File: config.mk
export PLATFORM = asap7
export DESIGN_NAME = spi_transaction_sequencer
export DESIGN_NICKNAME = d
export VERILOG_FILES = /design/src/rtl/spi_transaction_sequencer.sv
export SDC_FILE = /design/constraint.sdc
export NUM_CORES = 1
export LEC_CHECK = 0
export BUFFER_PORTS_ARGS = -buffer_cell BUFx4_ASAP7_75t_R
export CORE_UTILIZATION = 59
export CORNER = TC
export CTS_BUF_LIST = BUFx4_ASAP7_75t_R
export DETAILED_ROUTE_END_ITERATION = 7
export GPL_ROUTABILITY_DRIVEN = 0
export PLACE_DENSITY = 0.9
export SKIP_CTS_REPAIR_TIMING = 1
export SYNTH_ARGS = -nofsm -noshare
export SYNTH_HDL_FRONTEND = slang
export SYNTH_SLANG_ARGS = --single-unit
File: constraint.sdc
# times in ps, capacitances in fF
create_clock -name clk -period 730 [get_ports clk]
set_clock_uncertainty 15 [all_clocks]
set_input_delay 146 -clock clk [delete_from_list [all_inputs] [get_ports clk]]
set_output_delay 146 -clock clk [all_outputs]
set_load 2 [all_outputs]
File: src/rtl/spi_transaction_sequencer.sv
// SPI burst sequencer: fills the SPI data memory, launches the burst,
// polls the send bit, then reads the received bytes back.
module spi_transaction_sequencer #(
  parameter int         N_WORDS      = 4,
  parameter logic [7:0] BASE_BYTE    = 8'hA0,
  parameter int         POLL_TIMEOUT = 100000
) (
  input  logic        clk,
  input  logic        rst,
  input  logic        inicio_i,
  input  logic [31:0] salida_i,
  output logic        wr_o,
  output logic        reg_sel_o,
  output logic [31:0] addr_o,
  output logic [31:0] entrada_o,
  output logic [7:0]  dato_o,
  output logic        busy_o,
  output logic        done_o,
  output logic        error_o
);

  localparam int TW = $clog2(POLL_TIMEOUT + 1);
  localparam logic [8:0] K_LAST = 9'(N_WORDS - 1);
  localparam logic [TW-1:0] T_LAST = TW'(POLL_TIMEOUT - 1);
  localparam logic [31:0] CTRL_W = (32'(N_WORDS - 1) << 4) | 32'h1;

  typedef enum logic [3:0] {
    S_IDLE,
    S_WR_DATA,
    S_WR_CTRL,
    S_POLL_REQ,
    S_POLL_CHK,
    S_RD_REQ,
    S_RD_CAP,
    S_DONE,
    S_ERR
  } state_t;

  state_t r_state;
  state_t w_state_n;

  logic [8:0]    r_k;
  logic [8:0]    w_k_n;
  logic [TW-1:0] r_tmo;
  logic [TW-1:0] w_tmo_n;
  logic          r_ini_d;

  logic        r_wr;
  logic        r_sel;
  logic [31:0] r_addr;
  logic [31:0] r_ent;
  logic [7:0]  r_dato;
  logic        r_busy;
  logic        r_done;
  logic        r_err;

  logic        w_wr_n;
  logic        w_sel_n;
  logic [31:0] w_addr_n;
  logic [31:0] w_ent_n;
  logic [7:0]  w_dato_n;
  logic        w_busy_n;
  logic        w_done_n;
  logic        w_err_n;

  logic w_start;
  logic w_tmo_hit;
  logic w_unused;

  assign w_start   = inicio_i & ~r_ini_d;
  assign w_tmo_hit = (r_tmo == T_LAST);
  assign w_unused  = ^salida_i[31:8];

  assign wr_o      = r_wr;
  assign reg_sel_o = r_sel;
  assign addr_o    = r_addr;
  assign entrada_o = r_ent;
  assign dato_o    = r_dato;
  assign busy_o    = r_busy;
  assign done_o    = r_done;
  assign error_o   = r_err;

  // State, counters, start edge detector and registered outputs
  always_ff @(posedge clk or negedge rst) begin
    if (!rst) begin
      r_state <= S_IDLE;
      r_k     <= '0;
      r_tmo   <= '0;
      r_ini_d <= 1'b0;
      r_wr    <= 1'b0;
      r_sel   <= 1'b0;
      r_addr  <= '0;
      r_ent   <= '0;
      r_dato  <= '0;
      r_busy  <= 1'b0;
      r_done  <= 1'b0;
      r_err   <= 1'b0;
    end else begin
      r_state <= w_state_n;
      r_k     <= w_k_n;
      r_tmo   <= w_tmo_n;
      r_ini_d <= inicio_i;
      r_wr    <= w_wr_n;
      r_sel   <= w_sel_n;
      r_addr  <= w_addr_n;
      r_ent   <= w_ent_n;
      r_dato  <= w_dato_n;
      r_busy  <= w_busy_n;
      r_done  <= w_done_n;
      r_err   <= w_err_n;
    end
  end

  // Next state, word/timeout counters, captured byte and error flag
  always_comb begin
    w_state_n = r_state;
    w_k_n     = r_k;
    w_tmo_n   = r_tmo;
    w_dato_n  = r_dato;
    w_err_n   = r_err;
    unique case (r_state)
      S_IDLE: begin
        if (w_start) begin
          w_state_n = S_WR_DATA;
          w_k_n     = '0;
          w_err_n   = 1'b0;
        end
      end
      S_WR_DATA: begin
        if (r_k == K_LAST) begin
          w_state_n = S_WR_CTRL;
        end else begin
          w_k_n = r_k + 9'd1;
        end
      end
      S_WR_CTRL: begin
        w_state_n = S_POLL_REQ;
        w_tmo_n   = '0;
      end
      S_POLL_REQ: begin
        w_tmo_n   = r_tmo + 1'b1;
        w_state_n = w_tmo_hit ? S_ERR : S_POLL_CHK;
      end
      S_POLL_CHK: begin
        w_tmo_n = r_tmo + 1'b1;
        if (w_tmo_hit) begin
          w_state_n = S_ERR;
        end else if (!salida_i[0]) begin
          w_state_n = S_RD_REQ;
          w_k_n     = '0;
        end else begin
          w_state_n = S_POLL_REQ;
        end
      end
      S_RD_REQ: begin
        w_state_n = S_RD_CAP;
      end
      S_RD_CAP: begin
        w_dato_n = salida_i[7:0];
        if (r_k == K_LAST) begin
          w_state_n = S_DONE;
        end else begin
          w_k_n     = r_k + 9'd1;
          w_state_n = S_RD_REQ;
        end
      end
      S_DONE: begin
        w_state_n = S_IDLE;
      end
      S_ERR: begin
        w_state_n = S_IDLE;
      end
      default: begin
        w_state_n = S_IDLE;
      end
    endcase
    if (w_state_n == S_ERR) begin
      w_err_n = 1'b1;
    end
  end

  // Bus outputs for the state being entered, so they register with it
  always_comb begin
    w_wr_n   = 1'b0;
    w_sel_n  = 1'b0;
    w_addr_n = '0;
    w_ent_n  = '0;
    w_busy_n = 1'b1;
    w_done_n = 1'b0;
    unique case (w_state_n)
      S_WR_DATA: begin
        w_wr_n   = 1'b1;
        w_sel_n  = 1'b1;
        w_addr_n = {23'b0, w_k_n};
        w_ent_n  = {24'b0, BASE_BYTE + w_k_n[7:0]};
      end
      S_WR_CTRL: begin
        w_wr_n  = 1'b1;
        w_ent_n = CTRL_W;
      end
      S_RD_REQ, S_RD_CAP: begin
        w_sel_n  = 1'b1;
        w_addr_n = {23'b0, w_k_n};
      end
      S_DONE: begin
        w_busy_n = 1'b0;
        w_done_n = 1'b1;
      end
      S_IDLE, S_ERR: begin
        w_busy_n = 1'b0;
      end
      default: begin
      end
    endcase
  end

endmodule

File: asap7_excerpts/config.mk
# From asap7/config.mk (excerpt)
# A value set with ?= is a default, which the design's own settings replace.
export DONT_USE_CELLS          = *x1p*_ASAP7* *xp*_ASAP7*
export DONT_USE_CELLS          += SDF* ICG*
export MIN_ROUTING_LAYER       ?= M2
export MIN_CLK_ROUTING_LAYER   ?= M4
export MAX_ROUTING_LAYER       ?= M7
File: asap7_excerpts/tech.lef
# From asap7/lef/asap7_tech_1x_201209.lef (excerpt)
LAYER M1
  TYPE ROUTING ;
  DIRECTION VERTICAL ;
  PITCH 0.036 ;
  WIDTH 0.018 ;
END M1
LAYER M2
  TYPE ROUTING ;
  DIRECTION HORIZONTAL ;
  WIDTH 0.018 ;
  PITCH 0.045 0.036 ;
END M2
LAYER M3
  TYPE ROUTING ;
  DIRECTION VERTICAL ;
  PITCH 0.036 ;
  WIDTH 0.018 ;
END M3
LAYER M4
  TYPE ROUTING ;
  DIRECTION HORIZONTAL ;
  PITCH 0.048 ;
  WIDTH 0.024 ;
END M4
LAYER M5
  TYPE ROUTING ;
  DIRECTION VERTICAL ;
  PITCH 0.048 ;
  WIDTH 0.024 ;
END M5
LAYER M6
  TYPE ROUTING ;
  DIRECTION HORIZONTAL ;
  PITCH 0.064 ;
  WIDTH 0.032 ;
END M6
LAYER M7
  TYPE ROUTING ;
  DIRECTION VERTICAL ;
  PITCH 0.064 ;
  WIDTH 0.032 ;
  TYPE ROUTING ;
  DIRECTION VERTICAL ;
END M7
# From asap7/lef/asap7sc7p5t_28_R_1x_220121a.lef (excerpt)
SITE asap7sc7p5t
  CLASS CORE ;
  SIZE 0.054 BY 0.270 ;
END asap7sc7p5t
File: asap7_excerpts/setRC.tcl
# From asap7/setRC.tcl (excerpt)
# Resistance in kohm and capacitance in fF, per um of wire. Final timing uses extracted values instead.
set_layer_rc -layer M2 -resistance 4.62311E-02 -capacitance 1.84542E-01
set_layer_rc -layer M3 -resistance 3.63251E-02 -capacitance 1.53955E-01
set_layer_rc -layer M4 -resistance 2.03083E-02 -capacitance 1.89434E-01
set_layer_rc -layer M5 -resistance 1.93005E-02 -capacitance 1.71593E-01
set_layer_rc -layer M6 -resistance 1.18619E-02 -capacitance 1.76146E-01
set_layer_rc -layer M7 -resistance 1.25311E-02 -capacitance 1.47030E-01
set_wire_rc -signal -resistance 3.23151E-02 -capacitance 1.73323E-01
set_wire_rc -clock -resistance 5.13971E-02 -capacitance 1.44549E-01
File: asap7_excerpts/cells.lib
/* Parts of the Liberty data used for synthesis and timing (excerpt, values as in the source).
   Cells: for some kinds of gate, the type with the most total area after synthesis of the first
   run. Some cells of the worst setup path after synthesis of the first run are included. Delay
   tables are given for some arcs of that path. Units and nominal conditions, the same in each file,
   are given once. Everything else is left out. */
/* asap7/lib/NLDM/asap7sc7p5t_AO_RVT_TT_nldm_211120.lib.gz */
library (asap7sc7p5t_AO_RVT_TT_nldm_211120) {
  delay_model : table_lookup;
  capacitive_load_unit (1,ff);
  leakage_power_unit : "1pW";
  time_unit : "1ps";
  voltage_unit : "1V";
  nom_temperature : 25;
  nom_voltage : 0.7;
  operating_conditions (PVT_0P7V_25C) {
    process : 1;
    temperature : 25;
    voltage : 0.7;
  }
  lu_table_template (delay_template_7x7_x1) {
    variable_1 : input_net_transition;
    variable_2 : total_output_net_capacitance;
  }
  cell (AO21x1_ASAP7_75t_R) {
    area : 0.08748;
    pin (Y) {
      direction : output;
      function : "(A1 * A2) + (B)";
      timing () {
        related_pin : "A2";
        timing_sense : positive_unate;
        timing_type : combinational;
        cell_fall (delay_template_7x7_x1) {
          index_1 ("5, 10, 20, 40, 80, 160, 320");
          index_2 ("0.72, 1.44, 2.88, 5.76, 11.52, 23.04, 46.08");
          values ( \
            "18.8993, 21.9158, 27.1458, 36.7926, 55.5609, 92.9036, 167.492", \
            "20.3209, 23.341, 28.467, 38.1198, 56.8965, 94.2451, 168.837", \
            "23.3386, 26.3504, 31.5679, 41.2373, 60.0472, 97.4092, 171.982", \
            "28.2761, 31.4172, 36.8163, 46.514, 65.2414, 102.576, 177.176", \
            "35.1346, 38.3814, 43.853, 53.7463, 72.7057, 110.02, 184.604", \
            "44.605, 48.0888, 53.7249, 63.6852, 82.6602, 120.276, 195.039", \
            "57.8188, 61.7924, 67.9445, 78.1838, 97.1148, 134.594, 209.28" \
          );
        }
      }
    }
    pin (A1) {
      direction : input;
      capacitance : 0.556025;
    }
    pin (A2) {
      direction : input;
      capacitance : 0.57002;
    }
    pin (B) {
      direction : input;
      capacitance : 0.570737;
    }
  }
}
/* asap7/lib/NLDM/asap7sc7p5t_INVBUF_RVT_TT_nldm_220122.lib.gz */
library (asap7sc7p5t_INVBUF_RVT_TT_nldm_211120) {
  cell (BUFx2_ASAP7_75t_R) {
    area : 0.0729;
    leakage_power () {
      value : 136.426;
    }
    pin (Y) {
      direction : output;
      function : "A";
    }
    pin (A) {
      direction : input;
      capacitance : 0.534279;
    }
  }
}
/* asap7/lib/NLDM/asap7sc7p5t_OA_RVT_TT_nldm_211120.lib.gz */
library (asap7sc7p5t_OA_RVT_TT_nldm_211120) {
  cell (OA21x2_ASAP7_75t_R) {
    area : 0.10206;
    leakage_power () {
      value : 177.822;
    }
    pin (Y) {
      direction : output;
      function : "(A1 * B) + (A2 * B)";
    }
    pin (A1) {
      direction : input;
      capacitance : 0.554684;
    }
    pin (A2) {
      direction : input;
      capacitance : 0.584891;
    }
    pin (B) {
      direction : input;
      capacitance : 0.572654;
    }
  }
}
/* asap7/lib/NLDM/asap7sc7p5t_SEQ_RVT_TT_nldm_220123.lib */
library (asap7sc7p5t_SEQ_RVT_TT_nldm_220123) {
  lu_table_template (delay_template_7x7) {
    variable_1 : input_net_transition;
    variable_2 : total_output_net_capacitance;
  }
  cell (DFFASRHQNx1_ASAP7_75t_R) {
    area : 0.37908;
    leakage_power () {
      value : 288.555;
    }
    pin (QN) {
      direction : output;
      function : "IQN";
      timing () {
        related_pin : "CLK";
        timing_sense : non_unate;
        timing_type : rising_edge;
        cell_fall (delay_template_7x7) {
          index_1 ("5, 10, 20, 40, 80, 160, 320");
          index_2 ("0.72, 1.44, 2.88, 5.76, 11.52, 23.04, 46.08");
          values ( \
            "52.3163, 58.133, 67.2161, 80.6453, 102.26, 141.037, 216.121", \
            "54.0278, 59.8579, 68.9454, 82.3745, 103.994, 142.767, 217.848", \
            "57.3852, 63.2169, 72.3062, 85.7377, 107.359, 146.133, 221.215", \
            "63.0432, 68.8819, 77.9739, 91.4094, 113.046, 151.79, 226.828", \
            "71.2421, 77.1001, 86.1947, 99.6339, 121.274, 160.028, 235.072", \
            "82.509, 88.3227, 97.4044, 110.844, 132.466, 171.227, 246.26", \
            "97.6352, 103.419, 112.47, 125.896, 147.549, 186.348, 261.403" \
          );
        }
      }
    }
    pin (CLK) {
      direction : input;
      capacitance : 0.462899;
    }
    pin (D) {
      direction : input;
      capacitance : 0.561679;
    }
    pin (RESETN) {
      direction : input;
      capacitance : 0.73979;
    }
    pin (SETN) {
      direction : input;
      capacitance : 1.07945;
    }
    ff (IQN,IQNN) {
      clear : "!SETN";
      clocked_on : "CLK";
      next_state : "!D";
      preset : "!RESETN";
    }
  }
}
/* asap7/lib/NLDM/asap7sc7p5t_SIMPLE_RVT_TT_nldm_211120.lib.gz */
library (asap7sc7p5t_SIMPLE_RVT_TT_nldm_211120) {
  lu_table_template (delay_template_7x7_x1) {
    variable_1 : input_net_transition;
    variable_2 : total_output_net_capacitance;
  }
  cell (OR5x2_ASAP7_75t_R) {
    area : 0.13122;
    pin (Y) {
      direction : output;
      function : "(A) + (B) + (C) + (D) + (E)";
      timing () {
        related_pin : "C";
        timing_sense : positive_unate;
        timing_type : combinational;
        cell_fall (delay_template_7x7_x1) {
          index_1 ("5, 10, 20, 40, 80, 160, 320");
          index_2 ("1.44, 2.88, 5.76, 11.52, 23.04, 46.08, 92.16");
          values ( \
            "53.2552, 58.4518, 66.5932, 79.506, 101.259, 140.421, 215.876", \
            "54.3996, 59.6057, 67.7234, 80.67, 102.407, 141.558, 217.028", \
            "56.4595, 61.6536, 69.7851, 82.7386, 104.453, 143.644, 219.075", \
            "60.275, 65.476, 73.6096, 86.5633, 108.294, 147.463, 222.909", \
            "67.45, 72.6441, 80.8973, 93.8941, 115.574, 154.689, 230.117", \
            "78.4742, 83.9434, 92.4244, 105.734, 127.87, 167.446, 242.964", \
            "95.5732, 101.402, 110.337, 124.062, 146.589, 186.541, 262.612" \
          );
        }
      }
    }
    pin (A) {
      direction : input;
      capacitance : 0.517105;
    }
    pin (B) {
      direction : input;
      capacitance : 0.469478;
    }
    pin (C) {
      direction : input;
      capacitance : 0.467634;
    }
    pin (D) {
      direction : input;
      capacitance : 0.469152;
    }
    pin (E) {
      direction : input;
      capacitance : 0.506193;
    }
  }
}
== Word-level counts from Yosys, hierarchy flattened ==
Index checks and enable logic that the tools add are counted.

* Register bits: 108
* Input bits: 35
* Output and inout port bits: 77
* Logic and storage cells: 64

* Add/sub/neg operators: 3
* Equal/unequal tests: 14
* Multiplexer cells: 22
* Bitwise operators: 2
* Reduce and logical (&&, ||, !) cells: 11

{| class="wikitable"
|+ Operators by type and width
! operator !! count
|-
| $mux W9 || 5
|-
| $pmux W17 S2 || 1
|-
| $pmux W4 S7 || 1
|-
| $pmux W9 S3 || 1
|-
| $eq A4 B3 Y1 const B || 6
|-
| $add A17 B1 Y17 const B || 1
|-
| $eq A17 B17 Y1 const B || 1
|-
| $mux W4 || 4
|-
| $pmux W8 S2 || 1
|-
| $eq A4 B2 Y1 const B || 3
|-
| $add A9 B1 Y9 const B || 1
|-
| $eq A9 B2 Y1 const B || 1
|-
| $add A8 B8 Y8 const A || 1
|-
| $eq A4 B1 Y1 const B || 2
|-
| $logic_not A4 Y1 || 2
|-
| $mux W1 || 7
|-
| $reduce_bool A2 Y1 || 3
|-
| $reduce_or A2 Y1 || 3
|-
| $reduce_or A3 Y1 || 2
|-
| $eq A4 B4 Y1 const B || 1
|-
| $mux W3 || 1
|-
| $mux W2 || 1
|-
| $reduce_and A2 Y1 || 1
|-
| $and A1 B1 Y1 || 1
|-
| $not A1 Y1 || 1
|}

== Depth between registers and ports, before layout ==
Gate-level depths: netlist of the first run.

* Depth in word-level cells: 7
* Depth in mapped cells: 10
* Depth with buffers taken out: 7

== Worst setup path after synthesis of the first run ==
No wires, ideal clock.

* Path type: reg-to-reg
* From: register r_tmo[0]
* To: register r_addr[3] (netlist: addr_o[3])
* Data arrival time: 359.2 ps
* Setup slack: 329.2 ps
* Cell stages (with the launch flop): 10
* Path through: DFFASRHQNx1 > OR5x2 > OR3x1 > OR5x2 > OA21x2 > BUFx6f > BUFx6f > OA21x2 > AO21x1 > NOR2x1

* Word-level cells in the longest chain between the ends: 6
* Elaborated cells on any way between the ends: 11
* Classes of those cells: eq/ne (4); mux (6); reduce/logical (1)

{| class="wikitable"
|+ Ends and longest elaborated chain
! item !! line !! text
|-
| from (decl) || 44 || <nowiki>logic [TW-1:0] r_tmo;</nowiki>
|-
| from (signal assigned) || 101 || <nowiki>r_tmo <= w_tmo_n;</nowiki>
|-
| $eq A17 B17 Y1 * || 71 || <nowiki>assign w_tmo_hit = (r_tmo == T_LAST);</nowiki>
|-
| $mux W4 (on tied branches) || 146, 142 ||
|-
| $pmux W4 S7 || 121 || <nowiki>unique case (r_state)</nowiki>
|-
| $eq A4 B1 Y1 or $eq A4 B3 Y1 (tied branches) || 190 || <nowiki>unique case (w_state_n)</nowiki>
|-
| $reduce_or A3 Y1 (no source line) || -- ||
|-
| $mux W9 * || 190 ||
|-
| via w_addr_n[3] || 59 || <nowiki>logic [31:0] w_addr_n;</nowiki>
|-
| to (signal assigned) || 105 || <nowiki>r_addr <= w_addr_n;</nowiki>
|-
| to (decl) || 50 || <nowiki>logic [31:0] r_addr;</nowiki>
|}

Mark *: on every way through the listed nets, which the timed path passes. The rest lies on a longest branch.
A chain may end at the register's enable or synchronous reset.

== Worst setup path in the final report of the first run ==
* From: register r_state[0]
* To: register r_busy (netlist: busy_o)

* Word-level cells in the longest chain between the ends: 5
* Elaborated cells on any way between the ends: 15
* Classes of those cells: eq/ne (8); mux (4); reduce/logical (3)

{| class="wikitable"
|+ Ends and longest elaborated chain
! item !! line !! text
|-
| from (decl) || 39 || <nowiki>state_t r_state;</nowiki>
|-
| from (signal assigned) || 99 || <nowiki>r_state <= w_state_n;</nowiki>
|-
| $eq A4 B3 Y1, or another cell as far along || 121 ||
|-
| $pmux W4 S7 * || 121 ||
|-
| via w_state_n[1] || 40 || <nowiki>state_t w_state_n;</nowiki>
|-
| $eq A4 B4 Y1, or another cell as far along || 190 ||
|-
| $reduce_or A3 Y1 (no source line) * || -- ||
|-
| $mux W1 * || 190 ||
|-
| via w_busy_n || 62 || <nowiki>logic w_busy_n;</nowiki>
|-
| to (signal assigned) || 108 || <nowiki>r_busy <= w_busy_n;</nowiki>
|-
| to (decl) || 53 || <nowiki>logic r_busy;</nowiki>
|}

Marks and branches as above.

== The excerpt's cells in the synthesized netlist of the first run ==
{| class="wikitable"
|+ Cells by type
! cell type !! count !! area of all instances (µm²)
|-
| DFFASRHQNx1 || 61 || 23.124
|-
| BUFx2 || 61 || 4.447
|-
| OA21x2 || 23 || 2.347
|-
| AO21x1 || 15 || 1.312
|-
| OR5x2 || 2 || 0.262
|-
| types not in the excerpt (30) || 200 || 17.686
|-
| all cells || 362 || 49.178
|}

== Cell delays on the worst setup path before layout of the first run ==
No wires, ideal clock.

* Path type: reg-to-reg
* Clock arrival at the launching flip-flop: 0.0 ps

{| class="wikitable"
|+ Arcs
! cell type !! arc !! transitions !! input transition (ps) !! fanout !! output load (fF) !! arc delay (ps) !! output arrival (ps)
|-
| DFFASRHQNx1 || CLK to QN || rise to fall || 0.0 || 6 || 3.96 || 70.5 || 70.5
|-
| OR5x2 || A to Y || fall to fall || 45.0 || 6 || 3.90 || 64.4 || 134.9
|-
| OR3x1 || A to Y || fall to fall || 29.4 || 1 || 0.47 || 31.0 || 165.9
|-
| OR5x2 || C to Y || fall to fall || 10.6 || 5 || 4.19 || 63.4 || 229.3
|-
| OA21x2 || A2 to Y || fall to fall || 30.4 || 1 || 1.20 || 30.8 || 260.1
|-
| BUFx6f || A to Y || fall to fall || 10.9 || 7 || 5.74 || 20.3 || 280.4
|-
| BUFx6f || A to Y || fall to fall || 11.2 || 10 || 6.60 || 20.9 || 301.3
|-
| OA21x2 || B to Y || fall to fall || 12.2 || 1 || 0.57 || 17.7 || 319.0
|-
| AO21x1 || A2 to Y || fall to fall || 8.5 || 3 || 2.62 || 27.1 || 346.1
|-
| NOR2x1 || A to Y || fall to rise || 22.0 || 1 || 0.56 || 13.1 || 359.2
|}

* Data arrival time: 359.2 ps
* Required time: 688.4 ps
* Setup slack: 329.2 ps

==> results of run 1 <==
logic make-up after synthesis:
kind of cell    count (synthesis)  share of synthesized area [%]
compound gates                 68                          14.97
xor+xnor                       10                          3.291
fa+ha+maj                       1                         0.2668
buf+inv                       117                          14.73
flops                          61                          47.02
other cells                     2                         0.1779
simple gates                  103                          19.54
path summary, 6_finish.rpt:
check,endpoint,cells past startpoint
worst max-delay path,busy_o$_DFF_PN0_,7
worst min-delay path,error_o$_DFFE_PN0P_,1
worst max register to register,busy_o$_DFF_PN0_,7
worst min register to register,error_o$_DFFE_PN0P_,1
max in group asynchronous,r_k[5]$_DFF_PN0_,1
min in group asynchronous,dato_o[3]$_DFFE_PN0P_,1
cells in the mapped netlist (5+ instances only):
master | instances | area, um^2
OR3x1 | 10 | 0.8748
NAND2x1 | 23 | 2.012
NOR2x1 | 12 | 1.050
OAI21x1 | 10 | 1.166
AND2x2 | 19 | 1.662
OR2x2 | 6 | 0.5249
AND3x1 | 15 | 1.312
OA21x2 | 23 | 2.347
OA211x2 | 5 | 0.5832
AO21x1 | 15 | 1.312
INVx1 | 52 | 2.274
OR4x1 | 5 | 0.5103
DFFASRHQNx1 | 61 | 23.12
BUFx2 | 61 | 4.447
XNOR2x2 | 6 | 0.9623
flip-flops by register name, indices dropped and copies added (netlist names):
| name | count |
|---|---|
| r_tmo | 17 |
| addr_o | 9 |
| reg_sel_o | 1 |
| dato_o | 8 |
| wr_o | 1 |
| busy_o | 1 |
| r_ini_d | 1 |
| r_state | 4 |
| error_o | 1 |
| entrada_o | 8 |
| done_o | 1 |
| r_k | 9 |
report_power, final:
part           internal [W]  leakage (nW)  switching [W]  total [W]
Combinational     0.0000978          27.2       0.000104   0.000202
Sequential         0.000116          9.41      0.0000269   0.000143
Clock             0.0000268          1.79      0.0000404  0.0000672
through the flow:
| stage | cells | setup WS [ps] | area [um^2] |
|---|---|---|---|
| CTS | 526 | 262.4 | 56.47 |
| finish | 526 | 251.2 | 56.47 |
| global placement | 510 | 265.5 | 54.94 |
| global route | 526 | 241.9 | 56.47 |
| detailed placement | 510 | 264.0 | 54.94 |
| floorplan | 468 | 329.2 | 53.81 |
layer usage:
metal  up-vias  part of all wire, %  track usage [%]
M3         213                   50            15.53
M1        1200                    -                -
M5           0                  6.1            4.172
M4          58                   12            3.723
M7           -                    0                0
M2        1679                   32            16.42
M6           0                    0                0
critical path: stages (launching register included):
cell	delay (ps)
DFFASRHQNx1	95
INVx1	35
OR4x1	104
NAND2x1	95
AO221x1	55
AO21x1	23
AND3x2	31
NOR2x1	13
area by class of cell:
| class | instances | share of cell area, % |
|---|---|---|
| Inverter | 53 | 4.183 |
| Timing Repair Buffer | 40 | 7.230 |
| Tap cell | 66 | 3.408 |
| Multi-Input combinational cell | 182 | 33.15 |
| Clock inverter | 7 | 1.084 |
| Sequential cell | 61 | 40.95 |
| Tie cell | 108 | 8.366 |
| Clock buffer | 9 | 1.627 |
==> impl_metrics.py, run 1 <==
metrics = {
    "timing": {
        "rsz0062_at_grt": "no",
        "final_period_minus_worst_setup_slack_ps": 478.8,
        "setup_tns_ps": 0,
        "timing.hold.ws_ps": 43.77,
        "worst_pin_slew_ps": 178.0,
        "maxClockFrequency_mhz": 2089,
        "hold_violations": 0,
        "setup_viol": 0,
        "relSlewSlack_pct": 44.38,
        "fin_crit_sh_pct": 65.58,
        "slew_violations": 0,
    },
    "place": {
        "dp_hpwl_um": 583.5,
        "numPortBuffers": 40,
    },
    "route": {
        "wl_per_cell_um": 1.494,
        "drt-total-wl_um": 786,
        "num_vias": 3150,
        "routed-wl-m3_um": 391,
        "dr.pass1.iters": 3,
        "viasPerCell": 5.989,
        "drc_errors": 0,
        "wl_m2_um": 250,
        "wl_m4_um": 96,
        "drtIter0Drc": 66,
        "antenna_left": 0,
    },
    "job": {
        "cap_violations": 0,
    },
    "finish": {
        "seq_area_um2": 23.12,
        "n_antenna_cell": 0,
        "syn2layout_area_growth_pct": 14.82,
        "finalNetCount": 490,
        "multi_input_area_um2": 18.72,
        "drive_gt1_share_pct": 27.83,
        "fillerInstances": 389,
        "final_cell_mix": "DFFASRHQNx1 (61), TIEHIx1 (61), INVx1 (52)",
        "utilization_pct": 69.86,
    },
    "floorplan": {
        "start_util_pct": 60.84,
        "dieArea_um2": 123.9,
        "die_h_um": 11.13,
        "num_rows": 33,
        "core_um2": 80.83,
        "ios": 112,
        "die_w_um": 11.13,
    },
    "logic_synthesis": {
        "syn_area_um2": 49.18,
        "syn_avg_cell_area_um2": 0.1359,
        "ys_seq_elements": 61,
        "async_reset_ff_share_pct": 100.0,
        "synth-seq-area-share_pct": 47.02,
        "synth-main-ff-cell": "DFFASRHQNx1",
        "ys.warnings.count": 1,
        "yosysUniqueCellTypes": 35,
        "synthCells": 362,
    },
    "clock_network": {
        "clock_sinks": 61,
        "numCtsBuffers": 9,
        "path_clk_slew_ps": 22,
        "cts-root-buf": "BUFx4",
        "htreeDepth": 3,
        "clk_latency_ps": 64,
        "ctsLongestPathBuffers": 2,
        "cts_tree": "built",
    },
    "worst_setup_path": {
        "crit_path_max_fanout": 20,
        "setup.worst_path.start": "r_state[0]$_DFF_PN0_",
        "worstPathArrival_ps": 523,
        "start_kind": "flip-flop",
        "criticalPathCategory": "reg2reg",
        "endpoint_kind": "flip-flop",
        "r2r_start": "r_state[0]$_DFF_PN0_",
        "r2r_slack_ps": 251,
        "required_ps": 774,
    },
    "pwr": {
        "p_leak_nw": 38.40,
        "power.total_w": 0.0004116,
        "powerDensity_nw_per_um2": 7289,
        "peakVddDrop_mv": 2.367,
    },
    "run_status": {
        "status": "completed",
    },
    "global_routing": {
        "grt_pass1_vias": 2983,
        "grt_max_degree": 62,
        "grt_usage_pct": 8.052,
        "grt_first_pass_wirelength_um": 1291,
        "overflow": 0,
    },
    "hold_path": {
        "hold_path.startpoint": "error_o$_DFFE_PN0P_",
        "min_path_type": "reg2reg",
    },
}
No activity file was read; power rests on OpenSTA's default activity.
==> inputs of run 2 (changes only) <==
- ABC_AREA: not set -> 1
- CORE_UTILIZATION: 59 -> 55
- PLACE_DENSITY: 0.9 -> 0.85
- clock period: 730 -> 460 ps (I/O delays scaled with it)
==> impl_metrics.py, run 2 <==
metrics = {
    "clock_network": {
        "ctsLongestPathBuffers": 2,
        "clock_sinks": 61,
        "clk_latency_ps": 61,
        "cts_tree": "built",
        "numCtsBuffers": 9,
        "cts-root-buf": "BUFx4",
        "path_clk_slew_ps": 22,
        "htreeDepth": 3,
    },
    "logic_synthesis": {
        "synth-main-ff-cell": "DFFASRHQNx1",
        "synth_top_area_share_pct": 44.06,
        "yosysUniqueCellTypes": 32,
        "synthTopCellsByCount": "INVx1 (81), DFFASRHQNx1 (61), BUFx2 (51)",
        "synthCells": 408,
        "synthTopCellsByArea": "DFFASRHQNx1 (44%), BUFx2 (7.1%), INVx1 (6.8%)",
        "async_reset_ff_share_pct": 100.0,
        "yosysMostFrequentCell": "INVx1",
        "ys_seq_elements": 61,
        "syn_avg_cell_area_um2": 0.1286,
        "synth-seq-area-share_pct": 44.06,
        "synth_top_cell_by_area": "DFFASRHQNx1",
        "ys.warnings.count": 1,
        "syn_area_um2": 52.49,
    },
    "worst_setup_path": {
        "criticalPathCategory": "reg2reg",
        "endpoint_kind": "flip-flop",
        "slowest_delay_ps": 81,
        "r2r_slack_ps": 71,
        "start_kind": "flip-flop",
        "reg2reg_depth": 10,
        "cpMaxStageDelayCell": "DFFASRHQNx1",
        "path_cells": "NOR2x2 -> NAND2x2 -> NAND2x2 -> OAI22x1 -> INVx2 -> OAI21x1 -> NOR2x2 -> NOR2x2 -> INVx5 -> AND2x4",
        "worstPathArrival_ps": 419,
        "r2r_start": "r_state[1]$_DFF_PN0_",
        "cp_num_buf_inv": 2,
        "r2r_end": "addr_o[0]$_DFF_PN0_",
        "crit_path_max_fanout": 11,
        "crit_path_frequent_cell": "NOR2x2",
        "required_ps": 490,
        "critical-path-top-delay-family": "simple AND/OR/NAND/NOR gates",
    },
    "hold_path": {
        "min_to": "r_ini_d$_DFF_PN0_",
        "min_path_type": "in2reg",
        "hold_path.startpoint": "inicio_i",
        "hold_depth": 1,
    },
    "route": {
        "antenna_left": 0,
        "viasPerCell": 5.778,
        "dr.pass1.iters": 3,
        "drc_errors": 0,
        "wl_per_cell_um": 1.460,
        "drtIter0Drc": 97,
        "num_vias": 3403,
        "drt-total-wl_um": 860,
    },
    "timing": {
        "maxClockFrequency_mhz": 2568,
        "timing.hold.ws_ps": 22.15,
        "worst_pin_slew_ps": 158.2,
        "final_period_minus_worst_setup_slack_ps": 389.3,
        "hold_violations": 0,
        "setup_viol": 0,
        "rsz0062_at_grt": "no",
        "fin_crit_sh_pct": 84.64,
        "slew_violations": 0,
        "relSlewSlack_pct": 50.56,
        "setup_tns_ps": 0,
    },
    "floorplan": {
        "start_util_pct": 57.14,
        "dieArea_um2": 138.5,
        "die_h_um": 11.77,
        "core_um2": 91.85,
        "ios": 112,
        "num_rows": 35,
        "die_w_um": 11.77,
    },
    "run_status": {
        "status": "completed",
    },
    "finish": {
        "syn2layout_area_growth_pct": 16.33,
        "largest_reg_flops": 17,
        "layout_commonest_cell": "INVx1",
        "final_cells": 589,
        "finalNetCount": 549,
        "final_cell_mix": "INVx1 (81), DFFASRHQNx1 (61), TIEHIx1 (61)",
        "utilization_pct": 66.48,
        "regMostFlops": "r_tmo",
        "n_antenna_cell": 0,
        "drive_gt1_share_pct": 19.85,
    },
    "pwr": {
        "powerDensity_nw_per_um2": 11180,
        "power.total_w": 0.0006825,
        "p_leak_nw": 41.13,
        "peakVddDrop_mv": 4.224,
    },
    "place": {
        "placedCellCount": 573,
        "dp_hpwl_um": 678.3,
        "numPortBuffers": 40,
    },
    "job": {
        "cap_violations": 0,
    },
    "global_routing": {
        "grtUsagem2_pct": 16.53,
        "overflow": 0,
        "grt_usage_pct": 7.798,
        "grt_max_degree": 62,
        "grt_use_m3_pct": 16.11,
        "grt_pass1_vias": 3216,
        "use_m4_pct": 2.543,
        "grt-busiest-layer": "M2",
        "grt_first_pass_wirelength_um": 1423,
    },
}
-- run 2: kinds of logic (layout without fill, tap and decap cells) --
family	after synthesis	count (layout)	synth area share, %
buf+inv	139	144	14.78
xor+xnor	3	3	0.9444
compound gates	60	60	12.33
flops	61	61	44.06
simple gates	143	143	27.72
other cells	2	108	0.1667
-- run 2: area by class of cell --
class | instances | area [um^2]
fillers | 464 | 30.79
tie cells | 108 | 4.724
inverters | 87 | 3.951
flip-flops and latches | 61 | 23.12
repair buffers | 41 | 4.170
clock buffers | 12 | 1.225
clock inverters | 4 | 0.3062
multi-input cells | 206 | 21.52
well taps | 70 | 2.041
-- run 2: layer usage --
metal | routed length (um) | part of all wire (%)
M6 | 0 | 0
M4 | 90 | 10
M5 | 51 | 5.9
M7 | 0 | 0
M3 | 429 | 50
M2 | 288 | 33
-- run 2: worst register-to-register path, stage delays in order (launching register included) --
cell and delay, ps:
DFFASRHQNx1 81, NOR2x2 37, NAND2x2 33, NAND2x2 39
OAI22x1 28, INVx2 13, OAI21x1 25, NOR2x2 30
NOR2x2 34, INVx5 19, AND2x4 20
-- run 2: worst max-delay path by stage --
| stage | start | end | slack (ps) | depth (start not counted) |
|---|---|---|---|---|
| finish | r_state[1]$_DFF_PN0_ | addr_o[0]$_DFF_PN0_ | 71 | 10 |
| floorplan | r_state[2]$_DFF_PN0_ | addr_o[0]$_DFF_PN0_ | 122 | 10 |
| detailed placement | r_state[2]$_DFF_PN0_ | addr_o[0]$_DFF_PN0_ | 74 | 10 |
| global placement | r_state[1]$_DFF_PN0_ | addr_o[0]$_DFF_PN0_ | 77 | 10 |
| CTS | r_state[1]$_DFF_PN0_ | addr_o[0]$_DFF_PN0_ | 70 | 10 |
| global route | r_state[1]$_DFF_PN0_ | addr_o[1]$_DFF_PN0_ | 54 | 10 |
-- run 2: power breakdown --
part	switching, W	total (W)	internal, W
Clock	0.0000573	0.000107	0.0000501
Combinational	0.000223	0.000361	0.000139
Sequential	0.0000316	0.000214	0.000182
-- run 2: per-stage QoR --
| stage | cell area, um^2 | setup WS [ps] |
|---|---|---|
| floorplan | 57.12 | 122.2 |
| global placement | 59.53 | 76.98 |
| detailed placement | 59.53 | 73.54 |
| CTS | 61.06 | 69.90 |
| global route | 61.06 | 53.96 |
| finish | 61.06 | 70.66 |
==> inputs of run 3 (changes only) <==
- ABC_AREA: 1 -> 0
- CORE_UTILIZATION: 55 -> 49
- PLACE_DENSITY: 0.85 -> 0.81
- clock period: 460 -> 330 ps (I/O delays scaled with it)
==> impl_metrics.py, run 3 (synthesis results as in run 1) <==
metrics = {
    "timing": {
        "final_period_minus_worst_setup_slack_ps": 372.1,
        "worst_pin_slew_ps": 152.8,
        "rsz0062_at_grt": "yes",
        "timing.hold.ws_ps": 13.51,
        "relSlewSlack_pct": 52.25,
        "setup_viol": 30,
        "hold_violations": 0,
        "slew_violations": 0,
        "fin_crit_sh_pct": 112.8,
        "maxClockFrequency_mhz": 2687,
        "setup_slack_ps": -42.10,
    },
    "place": {
        "numPortBuffers": 40,
        "dp_hpwl_um": 666.1,
        "placedCellCount": 562,
    },
    "global_routing": {
        "grt_max_degree": 62,
        "grt_usage_pct": 7.411,
        "grt_pass1_vias": 3260,
        "grt_first_pass_wirelength_um": 1418,
        "overflow": 0,
    },
    "worst_setup_path": {
        "r2r_start": "r_tmo[0]$_DFFE_PN0P_",
        "required_ps": 372,
        "r2r_end": "addr_o[2]$_DFF_PN0_",
        "reg2reg_depth": 8,
        "endpoint_kind": "flip-flop",
        "worstPathArrival_ps": 414,
        "criticalPathCategory": "reg2reg",
        "crit_path_max_fanout": 5,
        "start_kind": "flip-flop",
        "r2r_slack_ps": -42,
    },
    "clock_network": {
        "numCtsBuffers": 9,
        "htreeDepth": 3,
        "clk_latency_ps": 62,
        "ctsLongestPathBuffers": 2,
        "clock_sinks": 61,
        "path_clk_slew_ps": 20,
        "cts-root-buf": "BUFx4",
        "cts_tree": "built",
    },
    "pwr": {
        "p_leak_nw": 49.15,
        "powerDensity_nw_per_um2": 16490,
        "intPower_w": 0.0006267,
        "comb_power_share_pct": 57.9,
        "peakVddDrop_mv": 6.154,
        "p_switching_w": 0.0004023,
        "seqPwrFrac_pct": 28.6,
        "power_frac_clock_pct": 13.5,
        "netSwitchingFraction_pct": 39.09,
    },
    "route": {
        "antenna_left": 0,
        "viasPerCell": 5.850,
        "dr.pass1.iters": 4,
        "drc_errors": 0,
        "num_vias": 3475,
        "wl_per_cell_um": 1.500,
        "drt-total-wl_um": 891,
        "drtIter0Drc": 102,
    },
    "finish": {
        "final_cell_mix": "DFFASRHQNx1 (61), TIEHIx1 (61), BUFx3 (55)",
        "n_antenna_cell": 0,
        "regMostFlops": "r_tmo",
        "final_cells": 594,
        "syn2layout_area_growth_pct": 26.86,
        "finalNetCount": 552,
        "largest_reg_flops": 17,
        "drive_gt1_share_pct": 37.16,
        "fillerInstances": 498,
    },
    "floorplan": {
        "core_um2": 97.10,
        "ios": 112,
        "start_util_pct": 50.65,
        "die_h_um": 12.02,
        "die_w_um": 12.02,
        "dieArea_um2": 144.4,
        "num_rows": 36,
    },
    "job": {
        "cap_violations": 0,
    },
    "hold_path": {
        "min_path_type": "in2async",
    },
    "run_status": {
        "failed_checks": "negative setup slack",
        "status": "finished with violations",
    },
}
run 3: cell types whose count changed in the layout (fill, tap and decap cells not counted), moves of 6 or more:
| cell | change |
|---|---|
| INVx1 | -30 |
| XNOR2x2 | +6 |
| AO21x1 | -7 |
| OA21x2 | +16 |
| NAND3x1 | -9 |
| AOI21x1 | -11 |
| AND3x1 | -11 |
| BUFx3 | +54 |
| NOR2x2 | -7 |
| NOR2x1 | -25 |
run 3: worst max-delay path by stage:
stage	slack (ps)	from	endpoint
2_1_floorplan	-69	r_tmo[0]$_DFFE_PN0P_	addr_o[3]$_DFF_PN0_
3_3_place_gp	-41	r_tmo[4]$_DFFE_PN0P_	addr_o[2]$_DFF_PN0_
3_5_place_dp	-45	r_tmo[3]$_DFFE_PN0P_	addr_o[2]$_DFF_PN0_
4_1_cts	-49	r_tmo[3]$_DFFE_PN0P_	addr_o[2]$_DFF_PN0_
5_1_grt	-49	r_tmo[4]$_DFFE_PN0P_	busy_o$_DFF_PN0_
6_report	-42	r_tmo[0]$_DFFE_PN0P_	addr_o[2]$_DFF_PN0_
run 3: area by class of cell:
cell class              instances  area [um^2]  share of cell area, %
flip-flops and latches         61        23.12                  37.06
multi-input cells             183        19.04                  30.52
clock inverters                 6       0.3791                 0.6076
clock buffers                  10        1.021                  1.636
repair buffers                101        9.623                  15.42
inverters                      53        2.377                  3.809
well taps                      72        2.100                  3.365
tie cells                     108        4.724                  7.572
run 3: routing by layer:
metal | part of all wire (%) | wire length [um] | vias to the layer above | track usage [%]
M1 | - | - | 1326 | -
M2 | 35 | 310 | 1877 | 15.23
M7 | 0 | 0 | - | 0
M4 | 10 | 91 | 56 | 2.715
M6 | 0 | 0 | 0 | 0
M5 | 4.5 | 40 | 0 | 3.591
M3 | 50 | 448 | 216 | 14.97
run 3: critical path, stage by stage, from the launching register on:
cell and delay (ps):
DFFASRHQNx1 62, OR5x2 63, OR3x1 30, OR5x2 62, OA21x2 37, BUFx6f 24
OR2x2 23, AO21x1 21, AO32x1 29
run 3: per-stage QoR:
step / worst slack, ps / util (%) / TNS, ps / total power [W] / cell area (um^2)
floorplan: -68.80 / - / -1456 / 0.0007148 / 54.08
global placement: -40.55 / 61.08 / -571.5 / 0.0008389 / 59.31
detailed placement: -45.48 / 61.08 / -684.2 / 0.0008493 / 59.31
CTS: -49.47 / 62.52 / -785.8 / 0.0009857 / 60.71
global route: -48.52 / 64.25 / -950.5 / 0.001065 / 62.39
finish: -42.10 / 64.25 / -810.3 / 0.001029 / 62.39
run 3: power by group through the flow:
stage               Combinational (W)  Sequential, W  Clock (W)
CTS                          0.000551       0.000295   0.000140
global placement             0.000540       0.000299          0
detailed placement           0.000550       0.000300          0
floorplan                    0.000422       0.000293          0
global route                 0.000620       0.000298   0.000147
finish                       0.000596       0.000294   0.000139
